--- config.mk ---
export PLATFORM = asap7
export DESIGN_NAME = mem_access_unit_flat
export DESIGN_NICKNAME = d
export VERILOG_FILES = /design/src/rtl/mem_access_if.sv /design/src/rtl/mem_access_unit.sv /design/src/flat_wrapper.sv
export SDC_FILE = /design/constraint.sdc
export NUM_CORES = 1
export LEC_CHECK = 0
export BUFFER_PORTS_ARGS = -buffer_cell BUFx2_ASAP7_75t_R
export CAP_MARGIN = 30
export CORE_ASPECT_RATIO = 1.2
export CORE_MARGIN = 1
export CORE_UTILIZATION = 54
export CORNER = TC
export DETAILED_ROUTE_END_ITERATION = 10
export GPL_ROUTABILITY_DRIVEN = 0
export PLACE_DENSITY = 0.91
export SLEW_MARGIN = 25
export SYNTH_ARGS = -nofsm -noshare
export SYNTH_HDL_FRONTEND = slang
export SYNTH_SLANG_ARGS = --single-unit
--- constraint.sdc ---
# times in ps, capacitances in fF
create_clock -name clk -period 310 [get_ports clk]
set_input_delay 31 -clock clk [delete_from_list [all_inputs] [get_ports clk]]
set_output_delay 31 -clock clk [all_outputs]
set_load 5 [all_outputs]
--- src/rtl/mem_access_if.sv ---
// Bundle of request/response handshake and word-memory port signals for mem_access_unit.
// The slave side is the load/store unit; the master side is the datapath plus memory.
interface mem_access_if;
  logic        req_valid;
  logic        req_ready;
  logic        req_write;
  logic [2:0]  req_funct3;
  logic [31:0] req_addr;
  logic [31:0] req_wdata;
  logic        resp_valid;
  logic [31:0] resp_rdata;
  logic        resp_fault;
  logic [31:0] mem_addr;
  logic [31:0] mem_din;
  logic        mem_read;
  logic        mem_write;
  logic [31:0] mem_dout;

  modport slave (
    input  req_valid, req_write, req_funct3, req_addr, req_wdata, mem_dout,
    output req_ready, resp_valid, resp_rdata, resp_fault,
    output mem_addr, mem_din, mem_read, mem_write
  );

  modport master (
    output req_valid, req_write, req_funct3, req_addr, req_wdata, mem_dout,
    input  req_ready, resp_valid, resp_rdata, resp_fault,
    input  mem_addr, mem_din, mem_read, mem_write
  );
endinterface

--- src/rtl/mem_access_unit.sv ---
// Load/store controller turning byte/half/word requests into whole-word memory accesses,
// with read-modify-write for sub-word stores and fault rejection at acceptance.
module mem_access_unit #(
  parameter int unsigned MEM_BYTES = 65536
) (
  input logic         clk,
  input logic         reset,
  mem_access_if.slave bus
);
  typedef enum logic [1:0] {IDLE, RD, WR, RESP} state_t;

  state_t      state, state_next;
  logic        write_q, fault_q;
  logic [2:0]  funct3_q;
  logic [31:0] addr_q, wdata_q, old_q;
  logic        illegal, misaligned, out_of_range, fault_now, accept;
  logic [31:0] shifted, load_val, store_val;

  always_comb begin
    illegal = 1'b0;
    case (bus.req_funct3)
      3'b000, 3'b001, 3'b010: illegal = 1'b0;
      3'b100, 3'b101:         illegal = bus.req_write;
      default:                illegal = 1'b1;
    endcase
    misaligned   = ((bus.req_funct3[1:0] == 2'b01) && bus.req_addr[0]) ||
                   ((bus.req_funct3[1:0] == 2'b10) && (bus.req_addr[1:0] != 2'b00));
    out_of_range = bus.req_addr >= MEM_BYTES;
    fault_now    = illegal || misaligned || out_of_range;
    accept       = bus.req_valid && reset && (state == IDLE);
  end

  always_ff @(posedge clk) begin
    if (!reset) begin
      state    <= IDLE;
      write_q  <= 1'b0;
      fault_q  <= 1'b0;
      funct3_q <= 3'b000;
      addr_q   <= 32'h0;
      wdata_q  <= 32'h0;
      old_q    <= 32'h0;
    end else begin
      state <= state_next;
      if (accept) begin
        write_q  <= bus.req_write;
        fault_q  <= fault_now;
        funct3_q <= bus.req_funct3;
        addr_q   <= bus.req_addr;
        wdata_q  <= bus.req_wdata;
      end
      if (state == RD) begin
        old_q <= bus.mem_dout;
      end
    end
  end

  // Lane extraction for loads and lane merge into the old word for sub-word stores.
  always_comb begin
    shifted = old_q >> {addr_q[1:0], 3'b000};
    case (funct3_q)
      3'b000:  load_val = {{24{shifted[7]}}, shifted[7:0]};
      3'b001:  load_val = {{16{shifted[15]}}, shifted[15:0]};
      3'b100:  load_val = {24'h0, shifted[7:0]};
      3'b101:  load_val = {16'h0, shifted[15:0]};
      default: load_val = old_q;
    endcase
    store_val = old_q;
    case (funct3_q[1:0])
      2'b00:   store_val[{addr_q[1:0], 3'b000} +: 8] = wdata_q[7:0];
      2'b01:   store_val[{addr_q[1], 4'b0000} +: 16] = wdata_q[15:0];
      default: store_val = wdata_q;
    endcase
  end

  always_comb begin
    state_next     = state;
    bus.req_ready  = 1'b0;
    bus.resp_valid = 1'b0;
    bus.resp_rdata = 32'h0;
    bus.resp_fault = 1'b0;
    bus.mem_addr   = 32'h0;
    bus.mem_din    = 32'h0;
    bus.mem_read   = 1'b0;
    bus.mem_write  = 1'b0;
    case (state)
      IDLE: begin
        bus.req_ready = 1'b1;
        if (accept) begin
          if (fault_now)
            state_next = RESP;
          else if (bus.req_write && (bus.req_funct3[1:0] == 2'b10))
            state_next = WR;
          else
            state_next = RD;
        end
      end
      RD: begin
        bus.mem_read = 1'b1;
        bus.mem_addr = {addr_q[31:2], 2'b00};
        state_next   = write_q ? WR : RESP;
      end
      WR: begin
        bus.mem_write = 1'b1;
        bus.mem_addr  = {addr_q[31:2], 2'b00};
        bus.mem_din   = store_val;
        state_next    = RESP;
      end
      RESP: begin
        bus.resp_valid = 1'b1;
        bus.resp_fault = fault_q;
        bus.resp_rdata = (write_q || fault_q) ? 32'h0 : load_val;
        state_next     = IDLE;
      end
      default: state_next = IDLE;
    endcase
    // Holding reset low silences every output immediately, not only after the next edge.
    if (!reset) begin
      state_next     = IDLE;
      bus.req_ready  = 1'b0;
      bus.resp_valid = 1'b0;
      bus.resp_rdata = 32'h0;
      bus.resp_fault = 1'b0;
      bus.mem_addr   = 32'h0;
      bus.mem_din    = 32'h0;
      bus.mem_read   = 1'b0;
      bus.mem_write  = 1'b0;
    end
  end
endmodule

--- src/flat_wrapper.sv ---
// flat-port wrapper written by rule: the top's interface ports become plain ports
module mem_access_unit_flat 
#(
  parameter int unsigned MEM_BYTES = 65536
)
  (clk, reset, bus_req_valid, bus_req_write, bus_req_funct3, bus_req_addr, bus_req_wdata, bus_mem_dout, bus_req_ready, bus_resp_valid, bus_resp_rdata, bus_resp_fault, bus_mem_addr, bus_mem_din, bus_mem_read, bus_mem_write);
  mem_access_if bus_i ();
  input logic clk;
  input logic reset;
  input wire logic [$bits(bus_i.req_valid)-1:0] bus_req_valid;
  input wire logic [$bits(bus_i.req_write)-1:0] bus_req_write;
  input wire logic [$bits(bus_i.req_funct3)-1:0] bus_req_funct3;
  input wire logic [$bits(bus_i.req_addr)-1:0] bus_req_addr;
  input wire logic [$bits(bus_i.req_wdata)-1:0] bus_req_wdata;
  input wire logic [$bits(bus_i.mem_dout)-1:0] bus_mem_dout;
  output wire logic [$bits(bus_i.req_ready)-1:0] bus_req_ready;
  output wire logic [$bits(bus_i.resp_valid)-1:0] bus_resp_valid;
  output wire logic [$bits(bus_i.resp_rdata)-1:0] bus_resp_rdata;
  output wire logic [$bits(bus_i.resp_fault)-1:0] bus_resp_fault;
  output wire logic [$bits(bus_i.mem_addr)-1:0] bus_mem_addr;
  output wire logic [$bits(bus_i.mem_din)-1:0] bus_mem_din;
  output wire logic [$bits(bus_i.mem_read)-1:0] bus_mem_read;
  output wire logic [$bits(bus_i.mem_write)-1:0] bus_mem_write;
  assign bus_i.req_valid = bus_req_valid;
  assign bus_i.req_write = bus_req_write;
  assign bus_i.req_funct3 = bus_req_funct3;
  assign bus_i.req_addr = bus_req_addr;
  assign bus_i.req_wdata = bus_req_wdata;
  assign bus_i.mem_dout = bus_mem_dout;
  assign bus_req_ready = bus_i.req_ready;
  assign bus_resp_valid = bus_i.resp_valid;
  assign bus_resp_rdata = bus_i.resp_rdata;
  assign bus_resp_fault = bus_i.resp_fault;
  assign bus_mem_addr = bus_i.mem_addr;
  assign bus_mem_din = bus_i.mem_din;
  assign bus_mem_read = bus_i.mem_read;
  assign bus_mem_write = bus_i.mem_write;
  mem_access_unit #(.MEM_BYTES(MEM_BYTES)) u_core (.clk(clk), .reset(reset), .bus(bus_i));
endmodule
==> results of run 1 <==
synth_stat cells (2+ instances only):
master and number:
OA211x2 149, NAND2x1 120, DFFHQNx1 103, NOR2x1 61, AO21x1 57, INVx1 55
BUFx2 52, OA21x2 49, AND3x1 24, AO32x1 17, OR2x2 17, OA31x2 16
BUFx3 12, BUFx6f 12, OA222x2 8, BUFx4f 5, OR4x1 5, AND2x2 3
AND3x4 2, INVx2 2
through the flow:
stage	util [%]	setup TNS, ps	setup WS, ps
after floorplan	-	0	49.6
after global placement	63.3	0	12.2
after detailed placement	63.3	0	7.77
after CTS	72.0	-2941	-47.3
after global routing	74.7	-4343	-62.4
final	74.7	-3524	-53.2
cell type report:
cell class / instances / area share [%]
clock buffer: 9 / 0.710
clock inverter: 7 / 0.936
inverter: 60 / 2.18
multi-input combinational: 538 / 44.9
sequential: 103 / 23.2
tap: 106 / 2.39
tie: 2 / 0.0676
timing repair buffer: 353 / 25.5
timing repair inverter: 3 / 0.180
per-layer routing:
metal / track usage [%] / vias to the layer above / routed length, um
M1: - / 3350 / -
M2: 30.6 / 4729 / 870
M3: 31.0 / 903 / 1600
M4: 4.97 / 161 / 457
M5: 5.17 / 0 / 156
M6: 0 / 0 / 0
M7: 0 / - / 0
cells by family after synthesis:
group	share of synthesized area (%)
AO/OA/AOI/OAI	36.0
buffers and inverters	10.4
flip-flops	31.3
other	0.0456
AND/OR/NAND/NOR	22.3
state kept, by name, indices dropped and copies added (netlist names):
register / flops
u_core.addr_q: 32
u_core.old_q: 32
u_core.wdata_q: 32
u_core.funct3_q: 3
u_core.state: 2
u_core.fault_q: 1
u_core.write_q: 1
worst max-delay path: stages (launching register included):
cell	delay, ps
DFFHQNx2	81
BUFx6f	31
NAND2x2	12
OA21x2	26
OA21x2	33
BUFx6f	25
OA31x2	30
BUFx6f	20
how the worst max path moves through the flow:
| stage | from | endpoint | depth (start not counted) |
|---|---|---|---|
| final | u_core.addr_q[1]$_SDFFE_PN0P_ | bus_resp_rdata[27] | 7 |
| after global routing | u_core.addr_q[1]$_SDFFE_PN0P_ | bus_resp_rdata[27] | 7 |
| after CTS | u_core.addr_q[1]$_SDFFE_PN0P_ | bus_resp_rdata[27] | 7 |
| after detailed placement | u_core.addr_q[1]$_SDFFE_PN0P_ | bus_resp_rdata[25] | 6 |
| after global placement | u_core.addr_q[1]$_SDFFE_PN0P_ | bus_resp_rdata[16] | 6 |
| after floorplan | u_core.addr_q[1]$_SDFFE_PN0P_ | bus_resp_rdata[21] | 7 |
timing repair:
action                     CTS  global route
hold buffers                84            14
cloned                      10             1
resized for setup          173            89
pin swaps                    6             4
setup endpoints to repair   93           134
setup buffers               16             6
hold endpoints to repair    84            14
power by group through the flow:
stage | clock [mW] | sequential [mW] | combinational [mW]
after CTS | 0.230 | 0.475 | 0.356
after global routing | 0.241 | 0.479 | 0.395
after detailed placement | 0 | 0.492 | 0.307
after global placement | 0 | 0.491 | 0.305
final | 0.234 | 0.478 | 0.384
after floorplan | 0 | 0.483 | 0.260
==> impl_summary.md, run 1 <==
Place
The number of placed instances, taps included is 1036. The count of input and output buffers is 201. The HPWL after detailed placement is 1980 um. Once placement finished, the instance area stood at 110 sq um.

Critical path
The sort of element at the end of the critical path is a primary output. The worst-case register-to-register setup slack is 4 ps. In this run the critical register-to-register path is launched from u_core.state[1]$_SDFFE_PN0P_. For the worst setup path, the data required time is 279 ps. The number of cells traversed by the worst register-to-register path is 8. The worst register-to-register path ends at u_core.addr_q[21]$_SDFFE_PN0P_. In this run the worst path has a maximum fanout of 7.

The category of the worst setup path launch point is a flip-flop. Data on the critical path arrives at its endpoint at 332 ps. The critical path class is flip-flop to primary output.

Power
Of the total power, the clock network draws 21.3%. The fraction of power spent switching nets is 35.9%. In this run the power spent charging and discharging nets is 0.394 mW. The internal power component is 0.702 mW. In this run the static leakage power is 140 nW. Overall power consumption after layout is estimated at 1.10 mW.

Across the VDD grid, the largest voltage drop is 0.00400 V. The cell area power density is 8470 mW/mm^2. Of the total power, combinational logic draws 35.1%. The sequential power share is 43.6%.

Detailed routing
The routed wirelength normalized by instance count is 2.61 um. The post-detailed-route DRC marker count is 0. The count of nets left with antenna violations once routing finished came out at 0. The detailed-routing iteration count for the pre-antenna-repair pass is 4. The via count normalized by instance count is 7.74. For this block, the initial DRC count from the detailed router was 365. Detailed routing inserted a total of 9143 vias. For this block, the routed nets add up to 3090 um of wire.

Job
The number of max-cap violations is 0.

Worst hold path
The worst hold path begins at bus_req_addr[8]. For hold timing, the worst endpoint is u_core.addr_q[8]$_SDFFE_PN0P_. The path class of the lowest-slack min-delay path is primary input to flip-flop. Counting instances, the worst hold path has a depth of 3.

Logic synthesis
The cell count after synthesis came out at 781. The total standard cell area after synthesis is 95.9 sq um. The biggest area consumer among synthesized cells is DFFHQNx1. Summing the sequential cell areas from Yosys gives 31.3% of the chip area. For this run, the number of Yosys warnings is 1. The primary flip-flop cell chosen by synthesis mapping is DFFHQNx1. After synthesis the netlist holds a flip-flop and latch count of 103. The async set-reset flop share out of synthesis is 0%. The synthesized netlist contains 32 unique library cells. After synthesis, the mean cell area works out to 0.123 sq um.

The portion of synthesized cell area occupied by the leading cell type is 31.3%. Sorting the synthesized cells by area gives the leading types as DFFHQNx1 31%, OA211x2 18%, NAND2x1 11%.

GRT
For this run the aggregate overflow at the end of global routing stands at 0. The via count of the first global-routing pass came to 8184. The first global-routing pass estimated 4350 um of wire. The largest net degree at the start of global routing is 53.

The aggregate global-route resource usage is 14.8%.

Clock tree
The clock sink total is 103. The master cell of the clock root buffer is BUFx4. The maximum level of the CTS H-tree is 3.

The total CTS buffers is 9. The CTS tree is built. The maximum clock path buffer count is 2. Clock latency on the worst-skew pair, taken at its later pin, is 70 ps. The clock transition at the register clock pins on the worst setup and hold paths after CTS is 39 ps.

Status
The flow ran to the end, but the final reports show violations. The checks that failed: setup timing.

Layout
The flip-flop and latch area is 30.0 sq um. The share of final-layout standard cells stronger than drive strength 1 is 61.6%. After routing the design area is 129 sq um.

The relative area change from synthesis to final layout is 34.8%. Leaving out fill and tap cells, the most frequent cell in the layout is BUFx2. The library cells used most frequently in the layout, excluding fill and tap cells, are 234 x BUFx2, 149 x OA211x2, 117 x NAND2x1. The count of filler cells inserted in the layout is 733. The number of nets in the finished design is 1173.

For this run, the number of standard cells in the final layout without fillers is 1181. The multi-input logic area is 58.0 sq um. 0 antenna diodes ended up in the layout.

Timing
The final count of hold timing violations is 0. The setup slack of the critical path after layout is -53.2 ps. Setup violations remaining at the end of the flow were counted as 95. The final-report max-slew violation count is 0. The worst setup skew after layout is 5.85 ps. Setup repair after global routing could not meet its margin everywhere. On the final layout, the worst hold slack is 3.77 ps.

The fmax is 2750 MHz. The time the final worst path needs with I/O delays and setup is 363 ps. The final worst-path cycle share is 117%. In this run the tightest slew margin relative to its limit is 65.9%. The worst-margin pin slew is 109 ps.

Floorplan
The floorplan has 53 rows. The starting density of the core is 55.4%. The die width is 14.2 um. The placeable core area is 173 sq um.

From bottom edge to top edge, the die measures 16.6 um. The die covers 235 sq um. The number of top-level pins is 204.
(Power assumes the default switching activity.)
==> inputs of run 2 (changes only) <==
--- a/config.mk
+++ b/config.mk
@@ -5,7 +5,7 @@
 export SDC_FILE = /design/constraint.sdc
 export NUM_CORES = 1
 export LEC_CHECK = 0
-export BUFFER_PORTS_ARGS = -buffer_cell BUFx2_ASAP7_75t_R
+export BUFFER_PORTS_ARGS = -buffer_cell BUFx3_ASAP7_75t_R
 export CAP_MARGIN = 30
 export CORE_ASPECT_RATIO = 1.2
 export CORE_MARGIN = 1
==> impl_summary.md, run 2 (synthesis results as in run 1) <==
Job
The number of max-cap violations is 0.

Worst hold path
Counting instances, the worst hold path has a depth of 3. The path class of the lowest-slack min-delay path is primary input to flip-flop. The path with the worst hold slack has its endpoint at u_core.old_q[22]$_SDFFE_PN0P_. The startpoint identified for the worst hold timing path is bus_mem_dout[22].

Detailed routing
The highest routing layer actually used is M6. In this run, the number of DRC markers left after iteration 0 of detailed routing was 376. The number of vias in the routed layout is 10200. The number of nets with antenna violations after routing is 0.

The M2 wire length is 961 um. The routed design uses 1920 um of M3 wire. Before antenna repair, the detailed router went through 4 iterations. Dividing the detail-routed wire length by the instance count gives 2.94 um. Using the TritonRoute via totals, the vias-per-cell ratio works out to 8.10. The post-detailed-route DRC marker count is 0. Detailed routing placed a total of 584 um of wire on M4. The wire length reported by the detailed router is 3700 um.

Layout
Leaving out fill and tap cells, the most frequent cells in the layout are 151 x BUFx2, 149 x OA211x2, 149 x BUFx3. The largest registers in the layout are u_core.addr_q (32), u_core.old_q (32), u_core.wdata_q (32). The share of final-layout standard cells stronger than drive strength 1 is 64.9%. The library cell used most frequently in the layout, excluding fill and tap cells, is BUFx2.

Compared with the post-synthesis result, the final layout area differs by 47.7%. The finished cells cover 142 sq um. The repair_antennas step left the layout with diodes totalling 0. The count of filler cells inserted in the layout is 563.

The number of nets in the finished design is 1248. The final non-filler cell total is 1256.

Place
Once placement finished, the instance area stood at 113 sq um. Once placement completed, the tool counted placed cells totaling 1039. The HPWL after detailed placement is 2020 um. The count of input and output buffers is 201.

Timing
The final worst-path cycle share is 119%. The setup slack of the critical path after layout is -57.7 ps. For the final database, setup skew stands at 5.65 ps. The final count of hold timing violations was 0. The final-report max-slew violation count is 0. Summed over all failing endpoints, the final setup total negative slack is -3875 ps. The final-report setup violation count is 95. Headroom to the max-slew limit came out at 52.7%. The time the final worst path needs with I/O delays and setup is 368 ps. The worst-margin pin slew is 151 ps. The fmax is 2720 MHz. Setup repair after global routing could not meet its margin everywhere.

Power
Net switching is 37.1% of the power. Sequential cells burn 40.7% of the power. The share of total power dissipated in combinational logic is 37.4%. The cell area power density is 8340 mW/mm^2. For this design the static power due to leakage is 164 nW. The total net switching power is 0.439 mW. IR analysis of the VDD net gives a maximum drop of 0.00322 V.

The clock network accounts for 21.9% of the total power. Total power for the finished layout comes to 1.18 mW. The internal power component is 0.744 mW.

Critical path
The number of cells traversed by the worst register-to-register path is 7. The sort of element at the end of the critical path is a primary output. The critical register-to-register path endpoint is u_core.wdata_q[20]$_SDFFE_PN0P_. The data arrival time of the worst path is 337 ps. The required time reported for the critical path endpoint is 279 ps.

The critical register-to-register path startpoint is u_core.state[0]$_SDFFE_PN0P_. The worst-case register-to-register setup slack is 0.4 ps. Along the worst path, the maximum fanout reaches 8. The worst setup path is of the flip-flop to primary output kind.

STA classifies the critical path startpoint as a flip-flop.

Floorplan
For this configuration, the core starts out at a cell density of 55.4%. The die is 16.6 um tall. The die outline area is 235 sq um. The die width is 14.2 um. The placeable core area is 173 sq um. The number of top-level pins is 204. Row generation in the floorplan step produced 53 rows.

Clock tree
TritonCTS built the clock tree. The clock network latency to the later pin of the worst-skew pair is 73 ps. The maximum level of the CTS H-tree is 3. The clock sink total is 103. Clock-pin slew was measured on the worst setup and hold paths at 37 ps.

CTS placed an instance of BUFx4 at the clock tree root. The clock passes through at most 2 buffers. The total CTS buffers is 9.

GRT
The total overflow left after global routing is 0. Entering global routing, the biggest net connects 61 pins. In the global route stage, overall resource usage came out at 16.3%. The first-pass GRT wire length is 4770 um.

The via count of the first global-routing pass came to 8852.

Status
The checks that failed: setup timing. The flow ran to the end, but the final reports show violations.
run 2: worst max path at each step:
stage	slack, ps	startpoint	cells past startpoint	endpoint
4_1_cts	-46	u_core.addr_q[0]$_SDFFE_PN0P_	7	bus_resp_rdata[25]
3_3_place_gp	13	u_core.addr_q[1]$_SDFFE_PN0P_	6	bus_resp_rdata[16]
3_5_place_dp	8	u_core.addr_q[1]$_SDFFE_PN0P_	6	bus_resp_rdata[25]
2_1_floorplan	50	u_core.addr_q[1]$_SDFFE_PN0P_	7	bus_resp_rdata[21]
6_report	-58	u_core.old_q[23]$_SDFFE_PN0P_	6	bus_resp_rdata[30]
5_1_grt	-64	u_core.addr_q[1]$_SDFFE_PN0P_	7	bus_resp_rdata[30]
run 2: cell type report:
cell class              instances  area, sq um  area share, %
inverters                      60         2.92           2.06
flip-flops and latches        103         30.1           21.2
repair buffers                424         43.5           30.7
tie cells                       2       0.0875         0.0617
multi-input cells             540         58.6           41.4
repair inverters                5        0.423          0.298
well taps                     106         3.09           2.18
clock inverters                 7         2.10           1.48
clock buffers                   9        0.919          0.648
run 2: timing repair:
| item | in CTS | in global routing |
|---|---|---|
| pin swaps | 68 | 31 |
| hold endpoints to repair | 84 | 35 |
| gates resized for setup | 194 | 111 |
| cloned | 14 | 2 |
| setup buffers | 25 | 14 |
| hold buffers | 116 | 35 |
| endpoints found under the setup margin | 93 | 132 |
run 2: metal layers:
layer / vias to the layer above / global-route usage (%)
M1: 3504 / -
M2: 5189 / 31.0
M3: 1255 / 34.3
M4: 225 / 6.33
M5: 5 / 7.38
M6: 0 / 0.361
M7: - / 0.167
run 2: worst max-delay path, cell delays in order (launching register included):
cell and delay [ps]:
DFFHQNx1 70, INVx1 33, AND3x1 37, AO32x1 38, BUFx6f 28, OA31x2 33
BUFx6f 20
run 2: power by group through the flow:
| stage | clock network (mW) | logic, mW | registers (mW) |
|---|---|---|---|
| 2_1_floorplan | 0 | 0.260 | 0.483 |
| 3_3_place_gp | 0 | 0.317 | 0.492 |
| 3_5_place_dp | 0 | 0.319 | 0.493 |
| 4_1_cts | 0.252 | 0.395 | 0.476 |
| 5_1_grt | 0.266 | 0.448 | 0.482 |
| 6_report | 0.259 | 0.442 | 0.481 |
run 2: metrics by stage:
step	hold slack, ps	setup WS (ps)	utilization, %
2_1_floorplan	50.4	49.6	-
3_3_place_gp	63.3	12.5	65.1
3_5_place_dp	63.5	7.81	65.1
4_1_cts	0.0555	-45.7	77.7
5_1_grt	-2.07	-63.9	81.9
6_report	1.27	-57.7	81.9
